This design was run with modified .lib files in place of the original ASAP7 PDK's. Gate delays, capacitances and power were changed (see the excerpt below), so these are not the results of the original ASAP7. The PDK's .lef, .gds and wire RC files are unchanged.

<file path="config.mk">
export PLATFORM = asap7
export DESIGN_NAME = fft_frame_tx_flat
export DESIGN_NICKNAME = d
export VERILOG_FILES = /design/src/rtl/fft_frame_tx_pkg.sv /design/src/rtl/fft_frame_tx_if.sv /design/src/rtl/fft_frame_tx.sv /design/src/flat_wrapper.sv
export SDC_FILE = /design/constraint.sdc
export NUM_CORES = 1
export LEC_CHECK = 0
export BUFFER_PORTS_ARGS = -buffer_cell BUFx3_ASAP7_75t_R
export CELL_PAD_IN_SITES_DETAIL_PLACEMENT = 0
export CELL_PAD_IN_SITES_GLOBAL_PLACEMENT = 1
export CORE_AREA = 3 3 18.2 18.4
export CORNER = WC
export CTS_BUF_LIST = BUFx16f_ASAP7_75t_R
export DETAILED_ROUTE_END_ITERATION = 16
export DIE_AREA = 0 0 21.2 21.4
export PLACE_DENSITY_LB_ADDON = 0.1
export SLEW_MARGIN = 20
export SYNTH_ARGS = -nofsm -noshare
export SYNTH_HDL_FRONTEND = slang
export SYNTH_SLANG_ARGS = --single-unit
export WC_NLDM_LIB_FILES = /design/modified/asap7sc7p5t_AO_RVT_SS_nldm_211120.lib /design/modified/asap7sc7p5t_INVBUF_RVT_SS_nldm_220122.lib /design/modified/asap7sc7p5t_OA_RVT_SS_nldm_211120.lib /design/modified/asap7sc7p5t_SIMPLE_RVT_SS_nldm_211120.lib /design/modified/asap7sc7p5t_SEQ_RVT_SS_nldm_220123.lib
</file>
<file path="constraint.sdc">
# times in ps, capacitances in fF
create_clock -name clk -period 1020 [get_ports clk]
set_input_delay 51 -clock clk [delete_from_list [all_inputs] [get_ports clk]]
set_output_delay 51 -clock clk [all_outputs]
set_load 2 [all_outputs]
</file>
<file path="src/rtl/fft_frame_tx_pkg.sv">
// Shared types and constants for the FFT sample framer.
// The CSUM state exists only when FFT_FRAME_TX_CHECKSUM_EN is defined.
package fft_tx_pkg;

   localparam int         SAMPLE_W         = 16;
   localparam logic [7:0] HDR_BYTE_DEFAULT = 8'hA5;

   typedef enum logic [2:0] {
      ST_FILL,
      ST_HDR,
      ST_DATA_HI,
      ST_DATA_LO
`ifdef FFT_FRAME_TX_CHECKSUM_EN
      , ST_CSUM
`endif
   } state_e;

endpackage

</file>
<file path="src/rtl/fft_frame_tx_if.sv">
// Sample-in / byte-out stream bundle; master is the framer side, slave the environment side.
interface fft_frame_tx_if;
   import fft_tx_pkg::*;

   logic [SAMPLE_W-1:0] s_data;
   logic                s_valid;
   logic                s_ready;
   logic [7:0]          m_data;
   logic                m_valid;
   logic                m_ready;
   logic                m_last;

   modport master (
      input  s_data, s_valid, m_ready,
      output s_ready, m_data, m_valid, m_last
   );

   modport slave (
      output s_data, s_valid, m_ready,
      input  s_ready, m_data, m_valid, m_last
   );

endinterface

</file>
<file path="src/rtl/fft_frame_tx.sv">
// Collects FRAME_SAMPLES 16-bit samples, then streams header + MSB/LSB bytes to the FFT core.
// Define FFT_FRAME_TX_CHECKSUM_EN to append an XOR checksum byte to every frame.
module fft_frame_tx
   import fft_tx_pkg::*;
#(
   parameter int         FRAME_SAMPLES = 8,
   parameter logic [7:0] HDR_BYTE      = HDR_BYTE_DEFAULT
) (
   input  logic                  clk,
   input  logic                  rst,
   fft_frame_tx_if.master        bus,
   output logic [7:0]            frames_sent
);

   localparam int               IDX_W    = $clog2(FRAME_SAMPLES);
   localparam logic [IDX_W-1:0] LAST_IDX = IDX_W'(FRAME_SAMPLES - 1);

   state_e              state_q, state_d;
   logic [IDX_W-1:0]    idx_q;
   logic [SAMPLE_W-1:0] sample_buf [FRAME_SAMPLES];
   logic                accept;
   logic                byte_hs;
   logic                last_idx;
   logic                idx_adv;
`ifdef FFT_FRAME_TX_CHECKSUM_EN
   logic [7:0]          csum_q;
`endif

   assign accept   = bus.s_valid && bus.s_ready;
   assign byte_hs  = bus.m_valid && bus.m_ready;
   assign last_idx = (idx_q == LAST_IDX);
   // One index serves both the fill write pointer and the transmit read pointer.
   assign idx_adv  = accept || (state_q == ST_DATA_LO && bus.m_ready);

   always_ff @(posedge clk) begin
      if (rst) state_q <= ST_FILL;
      else     state_q <= state_d;
   end

   always_comb begin
      // NOTE: every output gets a default first so no path leaves a latch behind.
      state_d     = state_q;
      bus.s_ready = 1'b0;
      bus.m_valid = 1'b0;
      bus.m_data  = '0;
      bus.m_last  = 1'b0;
      case (state_q)
         ST_FILL: begin
            bus.s_ready = 1'b1;
            if (bus.s_valid && last_idx) state_d = ST_HDR;
         end
         ST_HDR: begin
            bus.m_valid = 1'b1;
            bus.m_data  = HDR_BYTE;
            if (bus.m_ready) state_d = ST_DATA_HI;
         end
         ST_DATA_HI: begin
            bus.m_valid = 1'b1;
            bus.m_data  = sample_buf[idx_q][SAMPLE_W-1:8];
            if (bus.m_ready) state_d = ST_DATA_LO;
         end
         ST_DATA_LO: begin
            bus.m_valid = 1'b1;
            bus.m_data  = sample_buf[idx_q][7:0];
`ifdef FFT_FRAME_TX_CHECKSUM_EN
            if (bus.m_ready) state_d = last_idx ? ST_CSUM : ST_DATA_HI;
`else
            bus.m_last  = last_idx;
            if (bus.m_ready) state_d = last_idx ? ST_FILL : ST_DATA_HI;
`endif
         end
`ifdef FFT_FRAME_TX_CHECKSUM_EN
         ST_CSUM: begin
            bus.m_valid = 1'b1;
            bus.m_data  = csum_q;
            bus.m_last  = 1'b1;
            if (bus.m_ready) state_d = ST_FILL;
         end
`endif
         default: state_d = ST_FILL;
      endcase
   end

   always_ff @(posedge clk) begin
      if (rst) begin
         idx_q       <= '0;
         frames_sent <= '0;
`ifdef FFT_FRAME_TX_CHECKSUM_EN
         csum_q      <= '0;
`endif
      end else begin
         if (idx_adv) idx_q <= last_idx ? '0 : idx_q + IDX_W'(1);
         if (byte_hs && bus.m_last) frames_sent <= frames_sent + 8'd1;
`ifdef FFT_FRAME_TX_CHECKSUM_EN
         // Folded in at accept time so the CSUM byte is ready right after the last LSB.
         if (accept)                     csum_q <= csum_q ^ bus.s_data[SAMPLE_W-1:8] ^ bus.s_data[7:0];
         else if (byte_hs && bus.m_last) csum_q <= '0;
`endif
      end
   end

   // NOTE: the sample storage is deliberately not reset; restarting the index discards a partial frame.
   always_ff @(posedge clk) begin
      if (accept) sample_buf[idx_q] <= bus.s_data;
   end

endmodule

</file>
<file path="src/flat_wrapper.sv">
// flat-port wrapper written by rule: the top's interface ports become plain ports
module fft_frame_tx_flat import fft_tx_pkg::*;
#(
   parameter int         FRAME_SAMPLES = 8,
   parameter logic [7:0] HDR_BYTE      = HDR_BYTE_DEFAULT
)
  (clk, rst, frames_sent, bus_s_data, bus_s_valid, bus_m_ready, bus_s_ready, bus_m_data, bus_m_valid, bus_m_last);
  fft_frame_tx_if bus_i ();
  input  logic clk;
  input  logic rst;
  output logic [7:0] frames_sent;
  input wire logic [$bits(bus_i.s_data)-1:0] bus_s_data;
  input wire logic [$bits(bus_i.s_valid)-1:0] bus_s_valid;
  input wire logic [$bits(bus_i.m_ready)-1:0] bus_m_ready;
  output wire logic [$bits(bus_i.s_ready)-1:0] bus_s_ready;
  output wire logic [$bits(bus_i.m_data)-1:0] bus_m_data;
  output wire logic [$bits(bus_i.m_valid)-1:0] bus_m_valid;
  output wire logic [$bits(bus_i.m_last)-1:0] bus_m_last;
  assign bus_i.s_data = bus_s_data;
  assign bus_i.s_valid = bus_s_valid;
  assign bus_i.m_ready = bus_m_ready;
  assign bus_s_ready = bus_i.s_ready;
  assign bus_m_data = bus_i.m_data;
  assign bus_m_valid = bus_i.m_valid;
  assign bus_m_last = bus_i.m_last;
  fft_frame_tx #(.FRAME_SAMPLES(FRAME_SAMPLES), .HDR_BYTE(HDR_BYTE)) u_core (.clk(clk), .rst(rst), .bus(bus_i), .frames_sent(frames_sent));
endmodule
</file>
<file path="asap7_excerpts/config.mk">
# Excerpt of asap7/config.mk
# The design's config.mk overrides what is set with ?=.
export DONT_USE_CELLS          = *x1p*_ASAP7* *xp*_ASAP7*
export DONT_USE_CELLS          += SDF* ICG*
export MIN_ROUTING_LAYER       ?= M2
export MIN_CLK_ROUTING_LAYER   ?= M4
export MAX_ROUTING_LAYER       ?= M7
</file>
<file path="asap7_excerpts/tech.lef">
# Excerpt of asap7/lef/asap7_tech_1x_201209.lef
LAYER M1
  TYPE ROUTING ;
  DIRECTION VERTICAL ;
  PITCH 0.036 ;
  WIDTH 0.018 ;
END M1
LAYER M2
  TYPE ROUTING ;
  DIRECTION HORIZONTAL ;
  WIDTH 0.018 ;
  PITCH 0.045 0.036 ;
END M2
LAYER M3
  TYPE ROUTING ;
  DIRECTION VERTICAL ;
  PITCH 0.036 ;
  WIDTH 0.018 ;
END M3
LAYER M4
  TYPE ROUTING ;
  DIRECTION HORIZONTAL ;
  PITCH 0.048 ;
  WIDTH 0.024 ;
END M4
LAYER M5
  TYPE ROUTING ;
  DIRECTION VERTICAL ;
  PITCH 0.048 ;
  WIDTH 0.024 ;
END M5
LAYER M6
  TYPE ROUTING ;
  DIRECTION HORIZONTAL ;
  PITCH 0.064 ;
  WIDTH 0.032 ;
END M6
LAYER M7
  TYPE ROUTING ;
  DIRECTION VERTICAL ;
  PITCH 0.064 ;
  WIDTH 0.032 ;
  TYPE ROUTING ;
  DIRECTION VERTICAL ;
END M7
# Excerpt of asap7/lef/asap7sc7p5t_28_R_1x_220121a.lef
SITE asap7sc7p5t
  CLASS CORE ;
  SIZE 0.054 BY 0.270 ;
END asap7sc7p5t
</file>
<file path="asap7_excerpts/setRC.tcl">
# Excerpt of asap7/setRC.tcl
# kohm/um and fF/um, for estimates until the routed wires are extracted.
set_layer_rc -layer M2 -resistance 4.62311E-02 -capacitance 1.84542E-01
set_layer_rc -layer M3 -resistance 3.63251E-02 -capacitance 1.53955E-01
set_layer_rc -layer M4 -resistance 2.03083E-02 -capacitance 1.89434E-01
set_layer_rc -layer M5 -resistance 1.93005E-02 -capacitance 1.71593E-01
set_layer_rc -layer M6 -resistance 1.18619E-02 -capacitance 1.76146E-01
set_layer_rc -layer M7 -resistance 1.25311E-02 -capacitance 1.47030E-01
set_wire_rc -signal -resistance 3.23151E-02 -capacitance 1.73323E-01
set_wire_rc -clock -resistance 5.13971E-02 -capacitance 1.44549E-01
</file>
<file path="asap7_excerpts/modified/cells.lib">
/* Modified .lib (not the original ASAP7 values) */
/* Excerpt of the modified library that the flow read. It holds, for a selection of cell families,
   the type with the most total area after synthesis of run 1. Some cells of the worst setup path
   after layout of run 1 are included. Some of that path's arcs have their delay table, with only
   the index points near the path's slews and loads. Where several tables fit an arc's edges, the
   slowest sets its delay; tables that set no delay on this path are left out. The other tables are
   samples, cut to their first index points. Units and nominal conditions, the same in each file,
   are given once. Other cells, attributes and tables are omitted. */
/* /design/modified/asap7sc7p5t_AO_RVT_SS_nldm_211120.lib (modified) */
library (asap7sc7p5t_AO_RVT_SS_nldm_211120) {
  delay_model : table_lookup;
  capacitive_load_unit (1,ff);
  leakage_power_unit : "1pW";
  time_unit : "1ps";
  voltage_unit : "1V";
  nom_voltage : 0.63;
  lu_table_template (delay_template_7x7_x1) {
    variable_1 : input_net_transition;
    variable_2 : total_output_net_capacitance;
  }
  power_lut_template (power_template_7x7_x1) {
    variable_1 : input_transition_time;
    variable_2 : total_output_net_capacitance;
  }
  cell (AO21x1_ASAP7_75t_R) {
    area : 0.08748;
    leakage_power () {
      value : 1420.06;
    }
    pin (Y) {
      direction : output;
      function : "(A1 * A2) + (B)";
      internal_power () {
        related_pin : "B";
        when : "(!A1 * !A2)";
        rise_power (power_template_7x7_x1) {
          index_1 ("5, 10");
          index_2 ("0.72, 1.44");
          values ( \
            "0.103209, 0.106595", \
            "0.10022, 0.103736" \
          );
        }
      }
    }
    pin (A1) {
      direction : input;
      capacitance : 0.43733;
      rise_capacitance : 0.43733;
      fall_capacitance : 0.431001;
    }
    pin (A2) {
      direction : input;
      capacitance : 0.449014;
      rise_capacitance : 0.448812;
      fall_capacitance : 0.449014;
    }
    pin (B) {
      direction : input;
      capacitance : 0.44977;
      rise_capacitance : 0.44654;
      fall_capacitance : 0.44977;
    }
  }
  cell (AO32x1_ASAP7_75t_R) {
    area : 0.11664;
    pin (Y) {
      direction : output;
      function : "(A1 * A2 * A3) + (B1 * B2)";
      timing () {
        related_pin : "B1";
        timing_sense : positive_unate;
        timing_type : combinational;
        when : "(A1 * A2 * !A3 * B2)";
        cell_fall (delay_template_7x7_x1) {
          index_1 ("40, 80, 160");
          index_2 ("0.72, 1.44, 2.88");
          values ( \
            "56.6511, 62.3299, 71.7317", \
            "68.7248, 74.571, 84.1056", \
            "85.9338, 92.1169, 102.106" \
          );
        }
      }
    }
    pin (A1) {
      direction : input;
      capacitance : 0.396931;
      rise_capacitance : 0.39449;
      fall_capacitance : 0.396931;
    }
    pin (A2) {
      direction : input;
      capacitance : 0.325426;
      rise_capacitance : 0.325426;
      fall_capacitance : 0.323146;
    }
    pin (A3) {
      direction : input;
      capacitance : 0.366481;
      rise_capacitance : 0.366481;
      fall_capacitance : 0.363234;
    }
    pin (B1) {
      direction : input;
      capacitance : 0.353083;
      rise_capacitance : 0.353083;
      fall_capacitance : 0.352883;
    }
    pin (B2) {
      direction : input;
      capacitance : 0.31713;
      rise_capacitance : 0.31713;
      fall_capacitance : 0.313568;
    }
  }
}
/* /design/modified/asap7sc7p5t_INVBUF_RVT_SS_nldm_220122.lib (modified) */
library (asap7sc7p5t_INVBUF_RVT_SS_nldm_211120) {
  lu_table_template (delay_template_7x7_x1) {
    variable_1 : input_net_transition;
    variable_2 : total_output_net_capacitance;
  }
  cell (BUFx2_ASAP7_75t_R) {
    area : 0.0729;
    leakage_power () {
      value : 1018.39;
    }
    pin (Y) {
      direction : output;
      function : "A";
    }
    pin (A) {
      direction : input;
      capacitance : 0.43559;
      rise_capacitance : 0.43559;
      fall_capacitance : 0.435482;
    }
  }
  cell (BUFx3_ASAP7_75t_R) {
    area : 0.08748;
    pin (Y) {
      direction : output;
      function : "A";
      timing () {
        related_pin : "A";
        timing_sense : positive_unate;
        timing_type : combinational;
        cell_fall (delay_template_7x7_x1) {
          index_1 ("20, 40, 80");
          index_2 ("2.88, 5.76, 11.52");
          values ( \
            "39.1673, 45.7826, 57.4834", \
            "47.2719, 53.9121, 65.6081", \
            "60.0451, 66.9761, 78.9333" \
          );
        }
      }
    }
    pin (A) {
      direction : input;
      capacitance : 0.505428;
      rise_capacitance : 0.505384;
      fall_capacitance : 0.505428;
    }
  }
  cell (INVx1_ASAP7_75t_R) {
    area : 0.04374;
    leakage_power () {
      value : 629.371;
    }
    pin (Y) {
      direction : output;
      function : "!A";
    }
    pin (A) {
      direction : input;
      capacitance : 0.405136;
      rise_capacitance : 0.405136;
      fall_capacitance : 0.404678;
    }
  }
  cell (INVx2_ASAP7_75t_R) {
    area : 0.05832;
    pin (Y) {
      direction : output;
      function : "!A";
      timing () {
        related_pin : "A";
        timing_sense : negative_unate;
        timing_type : combinational;
        cell_rise (delay_template_7x7_x1) {
          index_1 ("160, 320");
          index_2 ("5.76, 11.52");
          values ( \
            "121.356, 175.366", \
            "162.646, 237.124" \
          );
        }
      }
    }
    pin (A) {
      direction : input;
      capacitance : 0.776552;
      rise_capacitance : 0.776552;
      fall_capacitance : 0.775355;
    }
  }
}
/* /design/modified/asap7sc7p5t_OA_RVT_SS_nldm_211120.lib (modified) */
library (asap7sc7p5t_OA_RVT_SS_nldm_211120) {
  lu_table_template (delay_template_7x7_x1) {
    variable_1 : input_net_transition;
    variable_2 : total_output_net_capacitance;
  }
  cell (OA211x2_ASAP7_75t_R) {
    area : 0.11664;
    leakage_power () {
      value : 1279.49;
    }
    pin (Y) {
      direction : output;
      function : "(A1 * B * C) + (A2 * B * C)";
      timing () {
        related_pin : "C";
        timing_sense : positive_unate;
        timing_type : combinational;
        when : "(A1 * A2 * B)";
        cell_fall (delay_template_7x7_x1) {
          index_1 ("40, 80");
          index_2 ("1.44, 2.88");
          values ( \
            "90.0125, 98.3341", \
            "110.038, 118.255" \
          );
        }
      }
    }
    pin (A1) {
      direction : input;
      capacitance : 0.470619;
      rise_capacitance : 0.468056;
      fall_capacitance : 0.470619;
    }
    pin (A2) {
      direction : input;
      capacitance : 0.500659;
      rise_capacitance : 0.500659;
      fall_capacitance : 0.500191;
    }
    pin (B) {
      direction : input;
      capacitance : 0.37954;
      rise_capacitance : 0.37954;
      fall_capacitance : 0.374332;
    }
    pin (C) {
      direction : input;
      capacitance : 0.390162;
      rise_capacitance : 0.390162;
      fall_capacitance : 0.383;
    }
  }
}
/* /design/modified/asap7sc7p5t_SIMPLE_RVT_SS_nldm_211120.lib (modified) */
library (asap7sc7p5t_SIMPLE_RVT_SS_nldm_211120) {
  lu_table_template (delay_template_7x7_x1) {
    variable_1 : input_net_transition;
    variable_2 : total_output_net_capacitance;
  }
  power_lut_template (power_template_7x7_x1) {
    variable_1 : input_transition_time;
    variable_2 : total_output_net_capacitance;
  }
  cell (AND3x1_ASAP7_75t_R) {
    area : 0.08748;
    leakage_power () {
      value : 723.744;
    }
    pin (Y) {
      direction : output;
      function : "(A * B * C)";
      timing () {
        related_pin : "A";
        timing_sense : positive_unate;
        timing_type : combinational;
        cell_rise (delay_template_7x7_x1) {
          index_1 ("5, 10");
          index_2 ("0.72, 1.44");
          values ( \
            "38.512, 45.5179", \
            "39.9657, 46.9303" \
          );
        }
      }
    }
    pin (A) {
      direction : input;
      capacitance : 0.471854;
      rise_capacitance : 0.47046;
      fall_capacitance : 0.471854;
    }
    pin (B) {
      direction : input;
      capacitance : 0.439574;
      rise_capacitance : 0.439574;
      fall_capacitance : 0.431706;
    }
    pin (C) {
      direction : input;
      capacitance : 0.438895;
      rise_capacitance : 0.438895;
      fall_capacitance : 0.429506;
    }
  }
  cell (NAND2x1_ASAP7_75t_R) {
    area : 0.08748;
    leakage_power () {
      value : 479.353;
    }
    pin (Y) {
      direction : output;
      function : "(!A) + (!B)";
      timing () {
        related_pin : "B";
        timing_sense : negative_unate;
        timing_type : combinational;
        cell_fall (delay_template_7x7_x1) {
          index_1 ("80, 160, 320");
          index_2 ("0.72, 1.44, 2.88");
          values ( \
            "27.5204, 35.9521, 49.3323", \
            "34.6149, 46.3988, 64.7749", \
            "42.273, 58.3383, 83.8862" \
          );
        }
      }
    }
    pin (A) {
      direction : input;
      capacitance : 0.897152;
      rise_capacitance : 0.897152;
      fall_capacitance : 0.865647;
    }
    pin (B) {
      direction : input;
      capacitance : 0.896711;
      rise_capacitance : 0.896621;
      fall_capacitance : 0.896711;
    }
  }
  cell (NOR2x1_ASAP7_75t_R) {
    area : 0.08748;
    leakage_power () {
      value : 703.316;
    }
    pin (Y) {
      direction : output;
      function : "(!A * !B)";
      timing () {
        related_pin : "A";
        timing_sense : negative_unate;
        timing_type : combinational;
        cell_rise (delay_template_7x7_x1) {
          index_1 ("5, 10");
          index_2 ("0.72, 1.44, 2.88");
          values ( \
            "19.662, 26.2187, 39.1888", \
            "21.9633, 28.5686, 41.592" \
          );
        }
      }
      internal_power () {
        related_pin : "B";
        rise_power (power_template_7x7_x1) {
          index_1 ("5, 10, 20");
          index_2 ("0.72, 1.44, 2.88");
          values ( \
            "0.168319, 0.170769, 0.172114", \
            "0.163806, 0.166745, 0.169203", \
            "0.160166, 0.162556, 0.166226" \
          );
        }
      }
    }
    pin (A) {
      direction : input;
      capacitance : 0.893195;
      rise_capacitance : 0.867437;
      fall_capacitance : 0.893195;
    }
    pin (B) {
      direction : input;
      capacitance : 0.907871;
      rise_capacitance : 0.907871;
      fall_capacitance : 0.906234;
    }
  }
  cell (OR3x1_ASAP7_75t_R) {
    area : 0.08748;
    leakage_power () {
      value : 913.322;
    }
    pin (Y) {
      direction : output;
      function : "(A) + (B) + (C)";
    }
    pin (A) {
      direction : input;
      capacitance : 0.510736;
      rise_capacitance : 0.510736;
      fall_capacitance : 0.510048;
    }
    pin (B) {
      direction : input;
      capacitance : 0.47514;
      rise_capacitance : 0.469007;
      fall_capacitance : 0.47514;
    }
    pin (C) {
      direction : input;
      capacitance : 0.475624;
      rise_capacitance : 0.467316;
      fall_capacitance : 0.475624;
    }
  }
  cell (OR4x1_ASAP7_75t_R) {
    area : 0.10206;
    pin (Y) {
      direction : output;
      function : "(A) + (B) + (C) + (D)";
      timing () {
        related_pin : "C";
        timing_sense : positive_unate;
        timing_type : combinational;
        cell_fall (delay_template_7x7_x1) {
          index_1 ("20, 40, 80");
          index_2 ("0.72, 1.44, 2.88");
          values ( \
            "103.313, 114.413, 132.187", \
            "109.398, 120.489, 138.284", \
            "120.673, 131.947, 149.843" \
          );
        }
      }
    }
    pin (A) {
      direction : input;
      capacitance : 0.515209;
      rise_capacitance : 0.515209;
      fall_capacitance : 0.512588;
    }
    pin (B) {
      direction : input;
      capacitance : 0.474188;
      rise_capacitance : 0.468237;
      fall_capacitance : 0.474188;
    }
    pin (C) {
      direction : input;
      capacitance : 0.470443;
      rise_capacitance : 0.463091;
      fall_capacitance : 0.470443;
    }
    pin (D) {
      direction : input;
      capacitance : 0.4882;
      rise_capacitance : 0.479221;
      fall_capacitance : 0.4882;
    }
  }
  cell (XNOR2x2_ASAP7_75t_R) {
    area : 0.16038;
    leakage_power () {
      value : 2000.78;
    }
    pin (Y) {
      direction : output;
      function : "(A * B) + (!A * !B)";
      timing () {
        related_pin : "A";
        timing_sense : positive_unate;
        timing_type : combinational;
        when : "B";
        cell_rise (delay_template_7x7_x1) {
          index_1 ("5, 10");
          index_2 ("1.44, 2.88, 5.76");
          values ( \
            "45.4385, 53.8242, 68.3132", \
            "47.3243, 55.7129, 70.2033" \
          );
        }
      }
    }
    pin (A) {
      direction : input;
      capacitance : 0.667621;
      rise_capacitance : 0.667019;
      fall_capacitance : 0.667621;
    }
    pin (B) {
      direction : input;
      capacitance : 0.635505;
      rise_capacitance : 0.635505;
      fall_capacitance : 0.5725;
    }
  }
}
/* /design/modified/asap7sc7p5t_SEQ_RVT_SS_nldm_220123.lib (modified) */
library (asap7sc7p5t_SEQ_RVT_SS_nldm_220123) {
  lu_table_template (delay_template_7x7) {
    variable_1 : input_net_transition;
    variable_2 : total_output_net_capacitance;
  }
  power_lut_template (passive_power_template_7x1) {
    variable_1 : input_transition_time;
  }
  cell (DFFHQNx1_ASAP7_75t_R) {
    area : 0.2916;
    leakage_power () {
      value : 2424.14;
    }
    pin (QN) {
      direction : output;
      function : "IQN";
    }
    pin (CLK) {
      direction : input;
      capacitance : 0.424306;
      rise_capacitance : 0.424239;
      fall_capacitance : 0.424306;
      internal_power () {
        when : "(!D * !QN)";
        fall_power (passive_power_template_7x1) {
          index_1 ("5, 10, 20");
          values ( \
            "0.645362, 0.642355, 0.636496" \
          );
        }
      }
    }
    pin (D) {
      direction : input;
      capacitance : 0.49849;
      rise_capacitance : 0.49849;
      fall_capacitance : 0.492724;
    }
    ff (IQN,IQNN) {
      clocked_on : "CLK";
      next_state : "!D";
    }
  }
  cell (DFFHQNx3_ASAP7_75t_R) {
    area : 0.32076;
    pin (QN) {
      direction : output;
      function : "IQN";
      timing () {
        related_pin : "CLK";
        timing_sense : non_unate;
        timing_type : rising_edge;
        cell_fall (delay_template_7x7) {
          index_1 ("5, 10, 20");
          index_2 ("11.52, 23.04");
          values ( \
            "187.817, 224.059", \
            "190.41, 226.74", \
            "195.186, 231.454" \
          );
        }
      }
    }
    pin (CLK) {
      direction : input;
      capacitance : 0.4251;
      rise_capacitance : 0.4251;
      fall_capacitance : 0.42451;
    }
    pin (D) {
      direction : input;
      capacitance : 0.498788;
      rise_capacitance : 0.498788;
      fall_capacitance : 0.492998;
    }
    ff (IQN,IQNN) {
      clocked_on : "CLK";
      next_state : "!D";
    }
  }
}
</file>
# results with the modified .lib
# The excerpt's cells in the synthesized netlist of run 1

Instances and area:

| cell type       | count | area of all instances (µm²) |
|---|---|---|
| DFFHQNx1        | 144   | 41.990 |
| AO21x1          | 116   | 10.148 |
| NOR2x1          | 115   | 10.060 |
| NAND2x1         | 83    | 7.261 |
| OA211x2         | 61    | 7.115 |
| BUFx2           | 65    | 4.738 |
| INVx1           | 80    | 3.499 |
| OR3x1           | 24    | 2.100 |
| AND3x1          | 12    | 1.050 |
| AO32x1          | 8     | 0.933 |
| OR4x1           | 5     | 0.510 |
| XNOR2x2         | 3     | 0.481 |
| BUFx3           | 1     | 0.087 |
| other types (9) | 55    | 5.730 |
| all cells       | 772   | 95.703 |

# Cell delays on the worst setup path of the routed design of run 1

Loads are pin plus wire capacitance. Wire resistance can move a delay away from a plain table lookup.

Path type: flip-flop to output port
Launch clock arrival: 92.3 ps

Arc by arc:

| cell type | pins    | edge in and out | input wire delay (ps) | input slew (ps) | load (fF) | cell delay (ps) |
|---|---|---|---|---|---|---|
| DFFHQNx3  | CLK->QN | rise->fall      | 0.0                   | 19.4            | 20.60     | 219.2 |
| INVx2     | A->Y    | fall->rise      | 8.9                   | 168.5           | 9.75      | 160.8 |
| NAND2x1   | B->Y    | rise->fall      | 0.6                   | 215.0           | 0.48      | 32.8 |
| OA211x2   | C->Y    | fall->fall      | 0.0                   | 50.3            | 0.65      | 90.6 |
| OR4x1     | C->Y    | fall->fall      | 0.1                   | 30.4            | 0.90      | 109.2 |
| AO32x1    | B1->Y   | fall->fall      | 0.1                   | 47.3            | 0.62      | 58.0 |
| BUFx3     | A->Y    | fall->fall      | 0.0                   | 21.8            | 2.91      | 39.7 |

Arrival time: 813.0 ps
Required time: 969.0 ps
Setup slack: 156.0 ps

# results with the modified .lib
==> flow_metrics.env, run 1 <==
export IMPL_layout_commonest_cell="DFFHQNx1"
export IMPL_r2r_setup_slack_ps=190
export IMPL_drt_drc_violations_left=0
export IMPL_relSlewSlack_pct=26.3
export IMPL_die_h_um=21.4
export IMPL_coreArea_sq_um=229
export IMPL_fillerInstances=1189
export IMPL_grt_max_degree=65
export IMPL_grt_pass1_vias=5753
export IMPL_regToRegEndpoint="u_core.frames_sent[7]$_SDFFE_PP0P_"
export IMPL_worst_path_max_fanout=28
export IMPL_peakVddDrop_v=0.00198
export IMPL_wl_per_cell_um=2.18
export IMPL_drive_gt1_share_pct=25.2
export IMPL_synthesis_area_sq_um=95.7
export IMPL_cpPeakStageDelay_ps=219
export IMPL_yosys_area_top_type="DFFHQNx1"
export IMPL_detail_route_vias_per_cell=7.00
export IMPL_final_hold_viol_count=0
export IMPL_clk_pin_slew_ps=19
export IMPL_via_count=6376
export IMPL_endpoint="bus_m_data[0]"
export IMPL_ant_nets=0
export IMPL_fin_hold_ws_ps=1.85
export IMPL_start_kind="register"
export IMPL_maxSlewViolCount=0
export IMPL_yosysTopAreaCellShare_pct=43.9
export IMPL_hp_start="bus_s_data[11]"
export IMPL_p_per_area_nw_per_um2=5630
export IMPL_grt_pass1_wl_mm=3.08
export IMPL_ys_ff_latch=144
export IMPL_seq_area_sq_um=42.0
export IMPL_port_buffers=38
export IMPL_grt_ovfl_total=0
export IMPL_drt_iter0_markers=126
export IMPL_numClockSinks=144
export IMPL_grt_setup_unrepaired="no"
export IMPL_ys_seq_area_share_pct=43.9
export IMPL_crit_arrival_ps=813
export IMPL_diodes=0
export IMPL_min_path_type="primary input to register"
export IMPL_maxCapViolations=0
export IMPL_place_congestion=0.517
export IMPL_crit_family="flip-flops"
export IMPL_nNetsFinal=808
export IMPL_tns_ps=0
export IMPL_yosys_warnings=1
export IMPL_worst_pin_slew_ps=236
export IMPL_reg2reg_from="u_core.state_q[1]$_SDFFE_PP0P_"
export IMPL_clock_latency_ps=92
export IMPL_leakage_nw=899
export IMPL_critPathCaptureType="output pin"
export IMPL_syn_avg_cell_area_sq_um=0.124
export IMPL_crit_cells=6
export IMPL_most_common_layout_cells="142 x DFFHQNx1, 116 x AO21x1, 115 x NOR2x1, 83 x NAND2x1, 78 x INVx1"
export IMPL_criticalPathCategory="register to output pin"
export IMPL_setup_viol=0
export IMPL_cts_tree="built"
export IMPL_worst_path_buf_inv=2
export IMPL_status="finished clean"
export IMPL_clk_path_buf_depth=2
export IMPL_skew_ps=6.77
export IMPL_htreeDepth=4
export IMPL_num_rows=56
export IMPL_multi_input_comb_area_sq_um=45.4
export IMPL_grt_usage_pct=5.27
export IMPL_root_buffer="BUFx16f"
export IMPL_slowest_stage="DFFHQNx3"
export IMPL_design_area_sq_um=107
export IMPL_synthTopCellsByArea="DFFHQNx1 44%, AO21x1 11%, NOR2x1 11%"
export IMPL_dp_hpwl_mm=1.27
export IMPL_worstRegToRegCells=5
export IMPL_wirelength_mm=1.99
export IMPL_finalCritPeriodShare_pct=84.7
export IMPL_die_area_sq_um=454
export IMPL_period_minus_slack_ps=864
export IMPL_dpl_cell_area_sq_um=99.2
export IMPL_synth_nets=792
export IMPL_area_growth_pct=12.2
export IMPL_clock_fmax_ghz=1.16
export IMPL_cp_cell_sequence="INVx2, NAND2x1, OA211x2, OR4x1, AO32x1, BUFx3"
export IMPL_first_pass_iters=3
export IMPL_syn_inst=772
export IMPL_worst_ep_required_time_ps=969
export IMPL_start_util_pct=41.7
export IMPL_cts_buffers=17
export IMPL_total_power_mw=0.604
export IMPL_die_w_um=21.2
export IMPL_io_pins=39
export IMPL_yosysUniqueCellTypes=22
[worst reg2reg max path, stage by stage (launching register included)]
cell	delay, ps
DFFHQNx1	175
OR5x1	188
OR5x1	183
OR5x1	169
XNOR2x1	64
AND2x2	42
[kinds of logic (layout without fill, tap and decap cells)]
group / Yosys count / in the layout / share of synthesized area, %
simple gates: 258 / 258 / 23.8
buf+inv: 146 / 173 / 8.70
compound gates: 220 / 220 / 22.9
flops: 144 / 144 / 43.9
xor+xnor: 4 / 4 / 0.686
[flip-flops by register name (all words and copies together) (netlist names), named ones only]
signal	cells
u_core.idx_q	3
u_core.sample_buf	128
u_core.frames_sent	8
u_core.state_q	2
[metal layers]
metal | share of wire [%] | track usage, % | wire [um]
M7 | 0 | 0 | 0
M6 | 0 | 0 | 0
M5 | 1.9 | 1.19 | 38
M4 | 6.2 | 1.44 | 124
M3 | 46 | 10.1 | 921
M2 | 45 | 12.8 | 903
[cell usage after synthesis]
cell type  count
BUFx2         65
OR5x1          4
AO32x1         8
OA211x2       61
INVx1         80
AND2x2         8
NAND2x1       83
OR3x1         24
OA21x2        26
AOI211x1       1
DFFHQNx1     144
AND3x1        12
AOI21x1        2
BUFx3          1
NOR2x1       115
OR2x2          6
XNOR2x2        3
OR4x1          5
AO21x1       116
AND4x1         1
XNOR2x1        1
OAI21x1        6
[repair_timing]
action,in CTS,in global routing
resized for setup,0,0
hold buffers,8,1
setup buffers,0,0
hold endpoints to repair,30,1
[worst min-delay path by stage]
| stage | to | slack, ps | depth (start not counted) |
|---|---|---|---|
| 2_1_floorplan | u_core.state_q[1]$_SDFFE_PP0P_ | 40 | 1 |
| 3_3_place_gp | u_core.state_q[1]$_SDFFE_PP0P_ | 73 | 2 |
| 3_5_place_dp | u_core.state_q[1]$_SDFFE_PP0P_ | 72 | 2 |
| 4_1_cts | u_core.sample_buf[1][10]$_DFFE_PP_ | 0.3 | 2 |
| 5_1_grt | u_core.sample_buf[1][14]$_DFFE_PP_ | 1 | 2 |
| 6_report | u_core.sample_buf[7][11]$_DFFE_PP_ | 2 | 2 |
[area by class of cell]
type | count | share of cell area [%]
multi-input combinational | 482 | 42.3
sequential | 144 | 39.1
clock buffer | 21 | 6.27
timing repair buffer | 63 | 5.25
inverter | 80 | 3.30
tap | 112 | 3.04
clock inverter | 9 | 0.733
[power by group]
part           switching [mW]  internal (mW)
logic                  0.0352         0.0696
registers              0.0223          0.268
clock network          0.0550          0.154
total                   0.113          0.491
[through the flow]
step | cells | worst slack [ps] | utilization, %
floorplan | 772 | 273 | -
global placement | 868 | 205 | 43.0
detailed placement | 872 | 197 | 43.3
CTS | 910 | 145 | 46.8
global route | 911 | 114 | 46.8
finish | 911 | 156 | 46.8
Note: power is estimated with default switching activity, not from simulation.
==> run 2: changes to the inputs <==
clock period = 810 ps   (was 1020 ps; I/O delays follow)
# results with the modified .lib
==> run 2 against run 1 <==
Against the previous run:
- sequential share of layout area shrank 1.2 points
- routed wire length grew 0.40%
- global-route usage is essentially flat
- first-iteration DRC count grew 74%
- final cell count grew 1.9%
- clock skew grew 0.20 ps
- clock power grew 31%
- flip-flop and latch count is the same
- largest power group unchanged
==> flow_metrics.env, run 2 (same netlist as run 1, synthesis figures left out) <==
export IMPL_min_path_type="primary input to register"
export IMPL_num_rows=56
export IMPL_crit_arrival_ps=736
export IMPL_htreeDepth=4
export IMPL_post_cts_resized=0
export IMPL_period_minus_slack_ps=777
export IMPL_design_area_sq_um=111
export IMPL_reg2reg_from="u_core.state_q[0]$_SDFFE_PP0P_"
export IMPL_hp_start="bus_m_ready"
export IMPL_fillerInstances=1131
export IMPL_relSlewSlack_pct=29.8
export IMPL_cts_tree="built"
export IMPL_grt_ovfl_total=0
export IMPL_die_w_um=21.2
export IMPL_start_kind="register"
export IMPL_drive_gt1_share_pct=26.8
export IMPL_critPathCaptureType="output pin"
export IMPL_grt_max_degree=43
export IMPL_largest_reg_flops=128
export IMPL_dp_hpwl_mm=1.24
export IMPL_leakage_nw=920
export IMPL_regMostFlops="u_core.sample_buf"
export IMPL_detail_route_vias_per_cell=6.89
export IMPL_peakVddDrop_v=0.00261
export IMPL_reg_top3="u_core.sample_buf x128, u_core.frames_sent x8, u_core.idx_q x3"
export IMPL_cts_buffers=17
export IMPL_place_congestion=0.518
export IMPL_criticalPathCategory="register to output pin"
export IMPL_wl_per_cell_um=2.15
export IMPL_port_buffers=38
export IMPL_worst_ep_required_time_ps=770
export IMPL_maxCapViolations=0
export IMPL_die_h_um=21.4
export IMPL_nNetsFinal=823
export IMPL_numClockSinks=144
export IMPL_final_util_pct=48.3
export IMPL_grt_pass1_vias=5835
export IMPL_root_buffer="BUFx16f"
export IMPL_tns_ps=0
export IMPL_clk_path_buf_depth=2
export IMPL_worst_pin_slew_ps=225
export IMPL_ant_nets=0
export IMPL_p_seq_share_pct=47.2
export IMPL_worst_path_max_fanout=37
export IMPL_io_pins=39
export IMPL_maxSlewViolCount=0
export IMPL_hold_buffers=18
export IMPL_switchingPower_mw=0.148
export IMPL_pwr_share_clk_pct=35.3
export IMPL_drt_drc_violations_left=0
export IMPL_wirelength_mm=2.00
export IMPL_area_growth_pct=15.7
export IMPL_pwr_share_comb_pct=17.5
export IMPL_die_area_sq_um=454
export IMPL_setup_viol=0
export IMPL_clk_pin_slew_ps=20
export IMPL_grt_usage_pct=5.31
export IMPL_seq_area_sq_um=42.0
export IMPL_finalCritPeriodShare_pct=95.9
export IMPL_final_hold_viol_count=0
export IMPL_postCtsSetupBuffers=0
export IMPL_clock_latency_ps=93
export IMPL_dpl_cell_area_sq_um=99.8
export IMPL_clock_fmax_ghz=1.29
export IMPL_grt_pass1_wl_mm=3.07
export IMPL_most_common_layout_cells="142 x DFFHQNx1, 116 x AO21x1, 115 x NOR2x1, 83 x NAND2x1, 77 x INVx1"
export IMPL_p_int_mw=0.622
export IMPL_multi_input_comb_area_sq_um=45.4
export IMPL_via_count=6395
export IMPL_start_util_pct=41.7
export IMPL_layout_commonest_cell="DFFHQNx1"
export IMPL_first_pass_iters=3
export IMPL_coreArea_sq_um=229
export IMPL_status="finished clean"
export IMPL_skew_ps=6.97
export IMPL_diodes=0
export IMPL_drt_iter0_markers=219
export IMPL_p_per_area_nw_per_um2=6970
export IMPL_swShare_pct=19.2
export IMPL_grt_setup_unrepaired="no"
[run 2: changes by cell type in the layout (fill, tap and decap cells not counted), sizes merged]
cell / change
CKINVDC: +8
INV: -6
BUF: +15
[run 2: metal layers]
| metal | up-vias | track usage [%] | wire length [um] | share of wire (%) |
|---|---|---|---|---|
| M2 | 3533 | 12.1 | 865 | 43 |
| M6 | 0 | 0 | 0 | 0 |
| M4 | 36 | 1.60 | 127 | 6.4 |
| M5 | 0 | 1.53 | 52 | 2.6 |
| M7 | - | 0 | 0 | 0 |
| M1 | 2600 | - | - | - |
| M3 | 226 | 10.5 | 950 | 48 |
[run 2: through the flow]
stage,instances,hold slack [ps],worst slack (ps),total power [mW]
floorplan,772,29.3,63.5,0.490
global placement,878,60.2,86.9,0.503
CTS,928,9.27,35.6,0.775
detailed placement,878,61.3,79.2,0.504
finish,928,14.0,33.2,0.772
global route,928,13.7,6.96,0.790
[run 2: final timing paths]
path                                              to  slack, ps  cells past startpoint
setup reg to reg  u_core.frames_sent[7]$_SDFFE_PP0P_         75                      5
hold reg to reg   u_core.frames_sent[6]$_SDFFE_PP0P_        109                      1
setup / recovery                       bus_m_data[1]         33                      8
hold / removal        u_core.state_q[1]$_SDFFE_PP0P_         14                      3
[run 2: layout make-up]
cell class                 count  share of cell area [%]
timing repair buffer          78                    6.24
inverter                      80                    3.20
clock inverter                11                    2.58
sequential                   144                    38.0
clock buffer                  21                    6.08
tap                          112                    2.95
multi-input combinational    482                    41.0
[run 2: power by group through the flow]
stage               sequential [mW]  combinational [mW]  clock [mW]
detailed placement            0.371               0.133           0
CTS                           0.364               0.135       0.275
finish                        0.364               0.135       0.273
global route                  0.366               0.142       0.282
floorplan                     0.368               0.121           0
global placement              0.371               0.132           0
[run 2: critical path, cell delays in order (launching register included)]
cell	delay, ps
DFFHQNx3	154
BUFx6f	72
BUFx6f	76
NAND2x1	27
OA211x2	82
OR3x1	82
OA21x2	45
AO32x1	51
BUFx3	38
==> run 3: changes to the inputs <==
==> constraint.sdc (replaced) <==
# times in ps, capacitances in fF
create_clock -name clk -period 810 [get_ports clk]
set_input_delay 162 -clock clk [delete_from_list [all_inputs] [get_ports clk]]
set_output_delay 162 -clock clk [all_outputs]
set_load 2 [all_outputs]
# results with the modified .lib
==> run 3 against run 2 <==
Against the previous run:
- the flow now finishes with violations (negative setup slack)
- register-to-register slack about the same
- first-iteration DRC count fell by 30%
- clock skew fell by 0.072 ps
- total power up 0.14%
- combinational power rose by 7%
- final cell count rose by 0.32%
- sequential share of layout area shrank 0.63 points
- count of clock-buffer cells in the layout down 1
- final area rose by 1.7%
- sequential power is essentially flat
- largest cell class unchanged
==> flow_metrics.env, run 3 (same netlist as run 1, synthesis figures left out) <==
export IMPL_dp_cells=881
export IMPL_total_power_mw=0.773
export IMPL_grt_usage_pct=5.54
export IMPL_final_util_pct=49.1
export IMPL_final_hold_viol_count=0
export IMPL_clk_pin_slew_ps=20
export IMPL_start_kind="register"
export IMPL_crit_family="compound AO/OA/AOI/OAI gates"
export IMPL_design_area_sq_um=113
export IMPL_violations="negative setup slack"
export IMPL_peakVddDrop_v=0.00272
export IMPL_worst_pin_slew_ps=206
export IMPL_cpPeakStageDelay_ps=156
export IMPL_numClockSinks=144
export IMPL_regMostFlops="u_core.sample_buf"
export IMPL_drive_gt1_share_pct=27.0
export IMPL_status="complete, but fails checks"
export IMPL_layout_commonest_cell="DFFHQNx1"
export IMPL_preCtsSetupSlack_ps=73.8
export IMPL_root_buffer="BUFx16f"
export IMPL_grt_pass1_vias=6030
export IMPL_htreeDepth=4
export IMPL_die_area_sq_um=454
export IMPL_wirelength_mm=2.09
export IMPL_place_congestion=0.530
export IMPL_coreArea_sq_um=229
export IMPL_wl_m2_um=926
export IMPL_diodes=0
export IMPL_clock_fmax_ghz=1.22
export IMPL_most_common_layout_cells="142 x DFFHQNx1, 116 x AO21x1, 115 x NOR2x1, 83 x NAND2x1, 78 x INVx1"
export IMPL_drt_iter0_markers=153
export IMPL_via_count=6460
export IMPL_nNetsFinal=826
export IMPL_dp_hpwl_mm=1.32
export IMPL_reg_top3="u_core.sample_buf x128, u_core.frames_sent x8, u_core.idx_q x3"
export IMPL_tns_ps=-21.1
export IMPL_start_util_pct=41.7
export IMPL_p_per_area_nw_per_um2=6860
export IMPL_maxCapViolations=0
export IMPL_grt_setup_unrepaired="yes"
export IMPL_io_pins=39
export IMPL_wl_per_cell_um=2.24
export IMPL_maxSlewViolCount=0
export IMPL_grt_pass1_wl_mm=3.21
export IMPL_clock_latency_ps=93
export IMPL_critPathCaptureType="output pin"
export IMPL_fin_hold_ws_ps=80.3
export IMPL_finalWorstSetupSlack_ps=-7.98
export IMPL_period_minus_slack_ps=818
export IMPL_criticalPathCategory="register to output pin"
export IMPL_area_growth_pct=17.7
export IMPL_grt_ovfl_total=0
export IMPL_wl_m4_um=140
export IMPL_worst_path_buf_inv=3
export IMPL_detail_route_vias_per_cell=6.94
export IMPL_relSlewSlack_pct=35.6
export IMPL_cts_tree="built"
export IMPL_num_rows=56
export IMPL_worst_path_max_fanout=9
export IMPL_finalCritPeriodShare_pct=101
export IMPL_skew_ps=6.90
export IMPL_cp_cell_sequence="BUFx6f, BUFx12f, OA211x2, OA21x2, OR4x1, AO32x1, BUFx3"
export IMPL_ant_nets=0
export IMPL_die_h_um=21.4
export IMPL_clk_path_buf_depth=2
export IMPL_leakage_nw=956
export IMPL_worst_ep_required_time_ps=648
export IMPL_setup_viol=4
export IMPL_wl_m3_um=968
export IMPL_dpl_cell_area_sq_um=100
export IMPL_grt_max_degree=39
export IMPL_min_path_type="primary input to register"
export IMPL_crit_arrival_ps=656
export IMPL_fin_cells=931
export IMPL_first_pass_iters=4
export IMPL_die_w_um=21.2
export IMPL_largest_reg_flops=128
export IMPL_drt_drc_violations_left=0
export IMPL_cts_buffers=17
export IMPL_slowest_stage="DFFHQNx3"
export IMPL_port_buffers=38
-- run 3: final timing paths --
check | startpoint | endpoint | slack (ps) | cells past startpoint
max | register | bus_m_data[5] | -8 | 7
min | rst | u_core.state_q[1]$_SDFFE_PP0P_ | 80 | 2
max reg2reg | u_core.state_q[0]$_SDFFE_PP0P_ | u_core.frames_sent[7]$_SDFFE_PP0P_ | 76 | 5
min reg2reg | u_core.frames_sent[6]$_SDFFE_PP0P_ | u_core.frames_sent[6]$_SDFFE_PP0P_ | 107 | 1
-- run 3: layer usage --
layer / vias up / part of all wire (%) / GRT usage [%]
M1: 2607 / - / -
M2: 3560 / 44 / 13.0
M3: 245 / 46 / 10.8
M4: 48 / 6.7 / 1.54
M5: 0 / 2.6 / 1.51
M6: 0 / 0 / 0
M7: - / 0 / 0
-- run 3: repair_timing --
item / in CTS / in global routing
endpoints found under the setup margin: 8 / 8
hold buffers: 0 / 0
setup buffers: 8 / 6
cloned: 3 / 1
pin swaps: 3 / 8
resized for setup: 22 / 8
-- run 3: layout make-up --
| cell class | count | area, sq um |
|---|---|---|
| flip-flops and latches | 144 | 42.0 |
| clock buffers | 20 | 6.42 |
| well taps | 112 | 3.27 |
| clock inverters | 12 | 2.97 |
| inverters | 80 | 3.62 |
| fillers | 1169 | 117 |
| repair buffers | 81 | 8.91 |
| multi-input cells | 482 | 45.4 |
-- run 3: power by group --
| part | internal, mW | switching [mW] | leakage, nW |
|---|---|---|---|
| registers | 0.337 | 0.0269 | 351 |
| clock network | 0.189 | 0.0758 | 97.4 |
| logic | 0.0951 | 0.0482 | 508 |
| total | 0.621 | 0.151 | 956 |
